<file path="src/rtl/max_search_stream.sv">
// max_search_stream: streaming max/argmax search over a vector delivered `lanes` elements per beat.
//   clock_i, reset_n_i (async, active-low)
//   start_i/length_i   : begin a vector of length_i elements (0 or >number_of_data means number_of_data)
//   valid_i/data_i/ready_o : beat handshake, lane k at data_i[k*data_size +: data_size]
//   data_max_o/index_max_o/max_tree_done_o : result of the last completed vector, done is a level
module max_search_stream #(
  parameter int data_size      = 32,
  parameter int number_of_data = 10,
  parameter int lanes          = 2,
  parameter bit signed_mode    = 1'b0,
  localparam int LW = $clog2(number_of_data + 1),
  localparam int IW = (number_of_data > 1) ? $clog2(number_of_data) : 1
) (
  input  logic                       clock_i,
  input  logic                       reset_n_i,
  input  logic                       start_i,
  input  logic [LW-1:0]              length_i,
  input  logic                       valid_i,
  input  logic [lanes*data_size-1:0] data_i,
  output logic                       ready_o,
  output logic [data_size-1:0]       data_max_o,
  output logic [IW-1:0]              index_max_o,
  output logic                       max_tree_done_o
);
  localparam int CW = $clog2(number_of_data + lanes + 1);

  typedef enum logic [1:0] {IDLE, COLLECT, DRAIN, DONE} state_t;

  state_t               r_state;
  logic                 r_ready, r_done;
  logic [data_size-1:0] r_max, r_s1_val, r_acc_val;
  logic [IW-1:0]        r_idx, r_s1_idx, r_acc_idx;
  logic [CW-1:0]        r_len, r_base;
  logic                 r_s1_valid, r_s1_last, r_acc_valid, r_acc_last;

  logic [CW-1:0]        w_len;
  logic                 w_accept, w_last_beat;
  logic [data_size-1:0] w_t_val;
  logic [IW-1:0]        w_t_idx;

  // Strict "a beats b"; equal values never win, so the earlier index is kept on ties.
  // Sign-magnitude zeros of either sign are equal.
  function automatic logic gt(input logic [data_size-1:0] a, input logic [data_size-1:0] b);
    logic [data_size-2:0] ma, mb;
    ma = a[data_size-2:0];
    mb = b[data_size-2:0];
    if (signed_mode) return $signed(a) > $signed(b);
    if (ma == '0 && mb == '0) return 1'b0;
    if (a[data_size-1] != b[data_size-1]) return !a[data_size-1];
    return a[data_size-1] ? (ma < mb) : (ma > mb);
  endfunction

  assign w_len = (length_i == '0 || length_i > LW'(number_of_data)) ? CW'(number_of_data) : CW'(length_i);
  assign w_accept = r_ready && valid_i;
  assign w_last_beat = (r_base + CW'(lanes)) >= r_len;

  // Lane reduction of the current beat; lane 0 is always in range while collecting,
  // lanes past the vector length are masked out.
  always_comb begin
    w_t_val = data_i[data_size-1:0];
    w_t_idx = IW'(r_base);
    for (int k = 1; k < lanes; k++)
      if ((r_base + CW'(k)) < r_len && gt(data_i[k*data_size +: data_size], w_t_val)) begin
        w_t_val = data_i[k*data_size +: data_size];
        w_t_idx = IW'(r_base + CW'(k));
      end
  end

  always_ff @(posedge clock_i or negedge reset_n_i) begin
    if (!reset_n_i) begin
      r_state     <= IDLE;
      r_ready     <= 1'b0;
      r_done      <= 1'b0;
      r_max       <= '0;
      r_idx       <= '0;
      r_len       <= '0;
      r_base      <= '0;
      r_s1_valid  <= 1'b0;
      r_s1_last   <= 1'b0;
      r_s1_val    <= '0;
      r_s1_idx    <= '0;
      r_acc_valid <= 1'b0;
      r_acc_last  <= 1'b0;
      r_acc_val   <= '0;
      r_acc_idx   <= '0;
    end else begin
      r_s1_valid <= w_accept;
      r_s1_last  <= w_accept && w_last_beat;
      if (w_accept) begin
        r_s1_val <= w_t_val;
        r_s1_idx <= w_t_idx;
      end
      r_acc_last <= r_s1_valid && r_s1_last;
      if (r_s1_valid && (!r_acc_valid || gt(r_s1_val, r_acc_val))) begin
        r_acc_val <= r_s1_val;
        r_acc_idx <= r_s1_idx;
      end
      if (r_s1_valid) r_acc_valid <= 1'b1;
      case (r_state)
        IDLE, DONE:
          if (start_i) begin
            r_state     <= COLLECT;
            r_ready     <= 1'b1;
            r_done      <= 1'b0;
            r_base      <= '0;
            r_len       <= w_len;
            r_acc_valid <= 1'b0;
          end
        COLLECT:
          if (w_accept) begin
            r_base <= r_base + CW'(lanes);
            if (w_last_beat) begin
              r_state <= DRAIN;
              r_ready <= 1'b0;
            end
          end
        DRAIN:
          if (r_acc_last) begin
            r_max   <= r_acc_val;
            r_idx   <= r_acc_idx;
            r_done  <= 1'b1;
            r_state <= DONE;
          end
        default: r_state <= IDLE;
      endcase
    end
  end

  assign ready_o         = r_ready;
  assign data_max_o      = r_max;
  assign index_max_o     = r_idx;
  assign max_tree_done_o = r_done;
endmodule

</file>
<file path="config.mk">
export PLATFORM = asap7
export DESIGN_NAME = max_search_stream
export DESIGN_NICKNAME = d
export VERILOG_FILES = /design/src/rtl/max_search_stream.sv
export SDC_FILE = /design/constraint.sdc
export NUM_CORES = 1
export LEC_CHECK = 0
export BUFFER_PORTS_ARGS = -buffer_cell BUFx4_ASAP7_75t_R
export CAP_MARGIN = 20
export CORE_UTILIZATION = 24
export CORNER = TC
export CTS_CLUSTER_SIZE = 24
export DETAILED_ROUTE_END_ITERATION = 10
export PLACE_DENSITY = 0.39
export SYNTH_ARGS = -nofsm -noshare
export SYNTH_HDL_FRONTEND = slang
export SYNTH_SLANG_ARGS = --single-unit
</file>
<file path="constraint.sdc">
# times in ps, capacitances in fF
create_clock -name clock_i -period 560 [get_ports clock_i]
set_clock_uncertainty 15 [all_clocks]
set_input_delay 168 -clock clock_i [delete_from_list [all_inputs] [get_ports clock_i]]
set_output_delay 168 -clock clock_i [all_outputs]
set_load 0.5 [all_outputs]
</file>
# Yosys cells after proc, flatten, opt, wreduce, memory -nomap -nowiden

Index checks and enable logic that the tools add are counted.

Add/sub/neg operators: 2
$lt $le $gt $ge: 7
Reductions and logical operators: 27
Eq/ne operators: 9
Mux-type cells: 37

Operators by type and width:

| cell                                                          | number |
|---|---|
| 31-bit zero test                                              | 4 |
| 31-bit > comparator                                           | 2 |
| 31-bit < comparator                                           | 2 |
| 32-bit two-way mux                                            | 1 |
| 1-bit two-way mux                                             | 24 |
| 4-bit two-way mux                                             | 4 |
| 2-bit two-way mux                                             | 4 |
| 2-bit inequality test, second input constant                  | 4 |
| 4-bit one-hot mux with 2 select lines                         | 1 |
| 4-bit AND reduction                                           | 2 |
| 1-bit logical AND                                             | 7 |
| 2-bit one-hot mux with 3 select lines                         | 1 |
| 3-bit AND reduction                                           | 2 |
| 4-bit by 1-bit adder with 4-bit output, second input constant | 1 |
| 4-bit by 2-bit adder with 4-bit output, second input constant | 1 |
| 2-bit == test, second input constant                          | 2 |
| 4-bit greater-or-equal comparator                             | 1 |
| 4-bit > comparator, second input constant                     | 1 |
| 4-bit zero test                                               | 1 |
| 4-bit < comparator                                            | 1 |
| 1-bit one-hot mux with 2 select lines                         | 2 |
| 2-bit AND reduction                                           | 2 |
| 2-bit nonzero test                                            | 2 |
| 1-bit zero test                                               | 3 |
| 5 further kinds                                               | 7 |

Flip-flop bits (word level): 124
Input port bits: 72
Output and inout port bits: 38
Word-level logic and storage cells: 97

# Depth between registers and ports, before layout

Gate-level depths: netlist (run 1).

Depth in word-level cells: 8
Gate-level depth with buffers: 11

# Worst setup path before layout (run 1)

Ideal clock, no wire load.

Path kind: input to register
From: input data_i[25]
To: register r_s1_val[25]
Arrival time: 502.7 ps
Required time: 536.5 ps
Stages on the path: 10
Path slack: 33.8 ps
Cell sequence: OR4x1 > OR5x1 > OR4x1 > OR4x1 > OA211x2 > NAND2x1 > AOI211x1 > BUFx6f > OR3x1 > OA211x2

Word-level cells in the longest chain between the ends: 6

Ends and longest elaborated chain:

| what                                                          | line   | source |
|---|---|---|
| start, declared                                               | 19     | `input logic [lanes*data_size-1:0] data_i,` |
| 31-bit > comparator, or another cell as far along             | 50     | `return a[data_size-1] ? (ma < mb) : (ma > mb);` |
| 1-bit two-way mux / 1-bit logical AND (equally long branches) | 50, 48 |  |
| 1-bit two-way mux (on tied branches)                          | 50, 48 |  |
| 1-bit two-way mux                                             | 49     | `if (a[data_size-1] != b[data_size-1]) return !a[data_size-1];` |
| 1-bit logical AND                                             | 63     | `if ((r_base + CW'(k)) < r_len && gt(data_i[k*data_size +: data_size], w_t_val)) begin` |
| 32-bit two-way mux *                                          | 63     |  |
| end signal, assigned                                          | 90     | `r_s1_val <= w_t_val;` |
| end, declared                                                 | 31     | `logic [data_size-1:0] r_max, r_s1_val, r_acc_val;` |

Every way passes the cells marked *; elsewhere a longest branch is shown, timed or not.
A chain may end at the register's enable or synchronous reset.

# Worst setup path after layout (run 1)

From: register r_acc_val[25]
To: register r_acc_idx[1]

Word-level cells in the longest chain between the ends: 6

Ends and longest elaborated chain:

| what                                                          | line   | source |
|---|---|---|
| start, declared                                               | 31     |  |
| start signal, assigned                                        | 95     | `r_acc_val <= r_s1_val;` |
| 31-bit > comparator, or another cell as far along             | 50     |  |
| 1-bit two-way mux / 1-bit logical AND (equally long branches) | 50, 48 |  |
| 1-bit two-way mux (on tied branches)                          | 50, 48 |  |
| 1-bit two-way mux *                                           | 49     |  |
| 1-bit logical OR *                                            | 94     | `if (r_s1_valid && (!r_acc_valid \|\| gt(r_s1_val, r_acc_val))) begin` |
| 1-bit logical AND *                                           | 94     |  |
| end signal, assigned                                          | 96     | `r_acc_idx <= r_s1_idx;` |
| end, declared                                                 | 32     | `logic [IW-1:0] r_idx, r_s1_idx, r_acc_idx;` |

Marks and branches as above.

==> impl_metrics.yaml, run 1 <==
clock_tree:
  clkTransAtPathRegs_ps: 12
  cts-root-buf: "BUFx8"
  clock_latency_ps: 80
  clockBufferDepth: 2
  cts-hold-fix-buffers: 0
  clock_sinks: 123
  cts_tree: "done"
  numCtsBuffers: 17
  cts_setup_buffers: 0
  htreeDepth: 4
  postCtsResizedCells: 0
layout:
  utilization_pct: 30.16
  antenna_cells: 0
  syn_to_final_growth_pct: 24.21
  drive_above_1_share_pct: 39.71
  final_nets: 1173
power:
  p_seq_share_pct: 31.7
  p_int_uw: 1071
  comb_power_share_pct: 45.8
  sw_frac_of_total_pct: 36.79
  clkPwrFrac_pct: 22.4
  power.switching_uw: 623.1
  leakagePower_uw: 0.1090
  peakVddDrop_uv: 3031
  powerDensity_mw_per_mm2: 11400
routing:
  drc: 0
  drt_iter0_markers: 159
  num_vias: 8742
  post_drt_wl_per_cell_um: 2.493
  postRouteAntennaNets: 0
  wl_mm: 3.183
  drt_first_pass_iters: 4
  via_per_inst: 6.846
worst_setup_path:
  endpoint_kind: "flip-flop"
  startpoint_type: "flip-flop"
  critPathRequiredTime_ps: 602
  crit_arrival_ps: 537
  crit_fanout: 17
  criticalPathCategory: "flip-flop to flip-flop"
floorplanning:
  core_sq_um: 492.6
  die_x_um: 24.32
  dieHeight_um: 24.32
  ioPinCount: 110
  rows: 82
  die-area_sq_um: 591.7
  start_util_pct: 24.28
min_path:
  hold_path.class: "flip-flop to flip-flop"
synth:
  syn_area_sq_um: 119.6
  ys.warnings.count: 1
  seq_area_frac_synth_pct: 38.98
  synth_cell_type_count: 39
  syn_area_per_cell_sq_um: 0.1406
  yosys_most_used_dff: "DFFASRHQNx1"
  synth-seq-cells: 123
  synth_cells: 851
  async_flop_share_pct: 100.0
place:
  dp_hpwl_mm: 2.531
  port_buffers: 109
  place_congestion: 0.5618
grt:
  grt_overflow: 0
  grt_pass1_vias: 7827
  grt_start_max_net_pins: 67
  grt.total_usage_pct: 6.579
  grt_pass1_wl_mm: 4.729
sta:
  maxSlewViolCount: 0
  rsz0062_at_grt: "no"
  slew_headroom_pct: 28.29
  whs_ps: 34.68
  max_freq_ghz: 2.019
  hold_viol: 0
  setup_viol: 0
  setup_tns_ps: 0
  fin_crit_ps: 495.3
  fin_crit_sh_pct: 88.45
  tightestPinTransition_ps: 229.5
job:
  cap_violations: 0
run_status:
  status: "finished, final reports clean"
## layout by cell type, fill, tap and decap left out, types with 26 or more instances in the layout
cell type | netlist | routed
INVx1 | 161 | 161
DFFASRHQNx1 | 123 | 123
TIEHIx1 | 1 | 123
BUFx4 | 0 | 109
OA21x2 | 91 | 91
OR3x1 | 68 | 68
OA211x2 | 53 | 53
NAND2x1 | 51 | 51
AO211x2 | 37 | 37
BUFx3 | 3 | 33
XNOR2x2 | 26 | 26
## synthesized netlist by cell type, types with 11 or more instances
cell type,number,share of area (%)
AND4x1,16,1.4
INVx1,161,5.9
OA21x2,91,7.8
AND2x2,12,0.88
OR3x1,68,5.0
AO211x2,37,7.2
XNOR2x2,26,3.5
XOR2x2,21,2.8
BUFx2,31,1.9
OR4x1,19,1.6
AO21x1,18,1.3
DFFASRHQNx1,123,39
AO22x1,11,1.2
NOR2x1,12,0.88
NAND2x1,51,3.7
OA211x2,53,5.2
## metal layers
metal,vias to the layer above,global-route usage [%],wire length [um]
M3,345,11.70,1381
M5,3,1.542,73
M7,-,0,0
M2,4987,17.26,1541
M6,0,0,6
M4,53,1.871,180
M1,3354,-,-
## flip-flops by register name, summed over array words and instances, names as in the netlist
| register | count |
|---|---|
| data_max_o | 32 |
| r_acc_val | 32 |
| r_s1_val | 32 |
| index_max_o | 4 |
| r_acc_idx | 4 |
| r_len | 4 |
| r_s1_idx | 4 |
| r_base | 3 |
| r_state | 2 |
| max_tree_done_o | 1 |
| r_acc_last | 1 |
| r_acc_valid | 1 |
| r_s1_last | 1 |
| r_s1_valid | 1 |
| ready_o | 1 |
## logic make-up (layout without fill, tap and decap cells)
group                      count (synthesis)  in the layout  synth area share (%)
other                                      1            123               0.03657
DFF                                      123            123                 38.98
AOI/OAI and AO/OA                        251            251                 27.52
buffers and inverters                    203            343                 8.898
adders and majority gates                 10             10                 1.097
and+or+nand+nor                          216            216                 17.16
xor gates and xnor gates                  47             47                 6.302
## metrics by stage
step           cell area [sq um]  power, uW  worst slack, ps  std cells
5_1_grt                    148.6       1766            52.91       1277
3_5_place_dp               141.4       1327           -2.255       1246
2_1_floorplan              125.0       1162            33.75        973
3_3_place_gp               141.4       1325           -1.679       1246
6_report                   148.6       1694            64.70       1277
4_1_cts                    148.6       1711            62.71       1277
## path summary, 6_finish.rpt
kind / start / to / slack, ps / cells after the start
worst max-delay path: r_acc_val[25] / r_acc_idx[1] / 65 / 10
worst min-delay path: r_s1_last / r_acc_last / 35 / 1
worst max register to register: r_acc_val[25] / r_acc_idx[1] / 65 / 10
worst min register to register: r_s1_last / r_acc_last / 35 / 1
max in group asynchronous: reset_n_i / r_s1_val[29] / 280 / 2
min in group asynchronous: reset_n_i / r_len[0] / 86 / 1
## cell type report
class                   instances  area, sq um
inverters                     162        7.100
tie cells                     123        5.380
repair buffers                150        15.18
multi-input cells             524        62.30
clock buffers                  24        6.605
clock inverters                 7       0.5978
well taps                     164        4.782
fillers                      2359        344.0
flip-flops and latches        123        46.63
## worst max-delay path, cell delays in order (launching register included)
cell,delay (ps)
DFFASRHQNx1,81
XOR2x2,42
OR4x1,41
OR4x1,49
OR4x1,46
OR5x1,44
NOR2x1,11
AO221x1,31
BUFx3,44
AO211x2,37
OA21x2,22
## power groups by stage
stage	combinational [uW]	clock (uW)	sequential, uW
finish	776	380	537
global route	820	397	549
CTS	784	388	539
detailed placement	782	0	545
global placement	781	0	544
floorplan	657	0	505
Power figures use the tool's default switching activity.
==> run 2, diff against run 1 <==
--- a/config.mk
+++ b/config.mk
@@ -7,11 +7,11 @@
 export LEC_CHECK = 0
 export BUFFER_PORTS_ARGS = -buffer_cell BUFx4_ASAP7_75t_R
 export CAP_MARGIN = 20
-export CORE_UTILIZATION = 24
+export CORE_UTILIZATION = 60
 export CORNER = TC
 export CTS_CLUSTER_SIZE = 24
 export DETAILED_ROUTE_END_ITERATION = 10
-export PLACE_DENSITY = 0.39
+export PLACE_DENSITY = 0.8
 export SYNTH_ARGS = -nofsm -noshare
 export SYNTH_HDL_FRONTEND = slang
 export SYNTH_SLANG_ARGS = --single-unit
==> impl_metrics.yaml, run 2 (synthesis gave the netlist of run 1 again) <==
sta:
  tightestPinTransition_ps: 274.5
  whs_ps: 34.10
  setup_tns_ps: 0
  hold_viol: 0
  slew_headroom_pct: 14.22
  setup_viol: 0
  rsz0062_at_grt: "no"
  max_freq_ghz: 1.968
  fin_ws_ps: 51.98
  fin_crit_ps: 508.0
  fin_crit_sh_pct: 90.72
  maxSlewViolCount: 0
worst_setup_path:
  crit_slowest_cell: "DFFASRHQNx1"
  crit_fanout: 18
  endpoint_kind: "flip-flop"
  criticalPathCategory: "flip-flop to flip-flop"
  r2r_end: "r_acc_val[1]"
  critPathRequiredTime_ps: 608
  path_cells: "XOR2x2 > OR4x1 > OR4x1 > OR4x1 > OR5x1 > NOR2x1 > AO221x1 > BUFx3 > AO211x2 > OA21x2"
  cp_common_cell: "OR4x1"
  crit_arrival_ps: 556
  crit_buf_inv: 1
  worstSetupStartpoint: "r_acc_val[26]"
  startpoint_type: "flip-flop"
  path_depth: 10
  r2r_cells: 10
  max_stage_delay_ps: 82
  reg2reg_slack_ps: 52
  cp_top_family: "simple AND/OR/NAND/NOR gates"
  reg2reg_from: "r_acc_val[26]"
  crit_end: "r_acc_val[1]"
floorplanning:
  die-area_sq_um: 259.8
  core_sq_um: 193.3
  rows: 51
  die_x_um: 16.12
  start_util_pct: 61.87
  dieHeight_um: 16.12
  ioPinCount: 110
layout:
  drive_above_1_share_pct: 38.38
  antenna_cells: 0
  layout_common_cells: "INVx1 (161), DFFASRHQNx1 (123), TIEHIx1 (123)"
  layout_commonest_cell: "INVx1"
  final_nets: 1151
  fill_cells: 985
  syn_to_final_growth_pct: 18.97
grt:
  grt_start_max_net_pins: 81
  grt.m3_usage_pct: 20.46
  top_usage_layer: "M2"
  grt.total_usage_pct: 11.04
  grt_pass1_wl_mm: 3.744
  grt_pass1_vias: 7646
  grt_overflow: 0
  grt_use_m2_pct: 28.37
  m4_usage_pct: 2.895
power:
  peakVddDrop_uv: 4293
  powerDensity_mw_per_mm2: 10880
  leakagePower_uw: 0.1024
job:
  cap_violations: 0
place:
  port_buffers: 109
  pre_cts_slack_ps: 0.8051
  dp_hpwl_mm: 1.846
  place_congestion: 0.5592
routing:
  drt_first_pass_iters: 4
  drt_iter0_markers: 351
  num_vias: 8642
  m3_length_mm: 1.081
  postRouteAntennaNets: 0
  via_per_inst: 7.256
  drc: 0
  post_drt_wl_per_cell_um: 1.966
  wl_m2_um: 918
  wl_mm: 2.341
  wl_m4_um: 287
clock_tree:
  postCtsResizedCells: 0
  clock_latency_ps: 85
  cts-root-buf: "BUFx4"
  cts-hold-fix-buffers: 0
  numCtsBuffers: 17
  clkTransAtPathRegs_ps: 14
  cts_setup_buffers: 0
  htreeDepth: 4
  clockBufferDepth: 2
  clock_sinks: 123
  cts_tree: "done"
run_status:
  status: "finished, final reports clean"
min_path:
  hold_path.class: "flip-flop to flip-flop"
==> run 2: cell count changes in the layout (fill, tap and decap cells not counted), sizes merged <==
cell,delta
INV,-2
BUF,-22
==> run 2: per-layer routing <==
| metal | up-vias | share of wire (%) |
|---|---|---|
| M1 | 3308 | - |
| M2 | 4729 | 39 |
| M3 | 559 | 46 |
| M4 | 46 | 12 |
| M5 | 0 | 2.3 |
| M6 | 0 | 0 |
| M7 | - | 0 |
==> run 2: cell type report <==
class	instances	area, sq um	share of cell area [%]
timing repair buffer	128	13.14	9.232
tap	102	2.974	2.090
inverter	162	7.100	4.990
tie	123	5.380	3.781
multi-input combinational	524	62.30	43.78
clock buffer	24	4.374	3.074
clock inverter	5	0.4082	0.2869
sequential	123	46.63	32.77
==> run 2: worst min path at each step <==
stage | start | to | slack [ps] | cells after the start
floorplan | r_s1_last | r_acc_last | 34 | 1
global placement | r_s1_last | r_acc_last | 35 | 1
detailed placement | r_s1_last | r_acc_last | 35 | 1
CTS | r_s1_last | r_acc_last | 34 | 1
global route | r_s1_last | r_acc_last | 35 | 1
finish | r_s1_last | r_acc_last | 34 | 1
==> run 2: metrics by stage <==
stage	power [uW]	std cells	instance area [sq um]	utilization, %
2_1_floorplan	1162	973	125.0	-
3_3_place_gp	1275	1162	137.5	71.13
3_5_place_dp	1285	1162	137.5	71.13
4_1_cts	1545	1191	142.3	73.60
5_1_grt	1599	1191	142.3	73.60
6_report	1548	1191	142.3	73.60
==> run 2: where the power goes <==
group | switching, uW | total, uW | leakage [uW] | internal [uW]
registers | 127 | 534 | 0.0215 | 407
logic | 352 | 752 | 0.0740 | 400
clock network | 100 | 262 | 0.00686 | 162
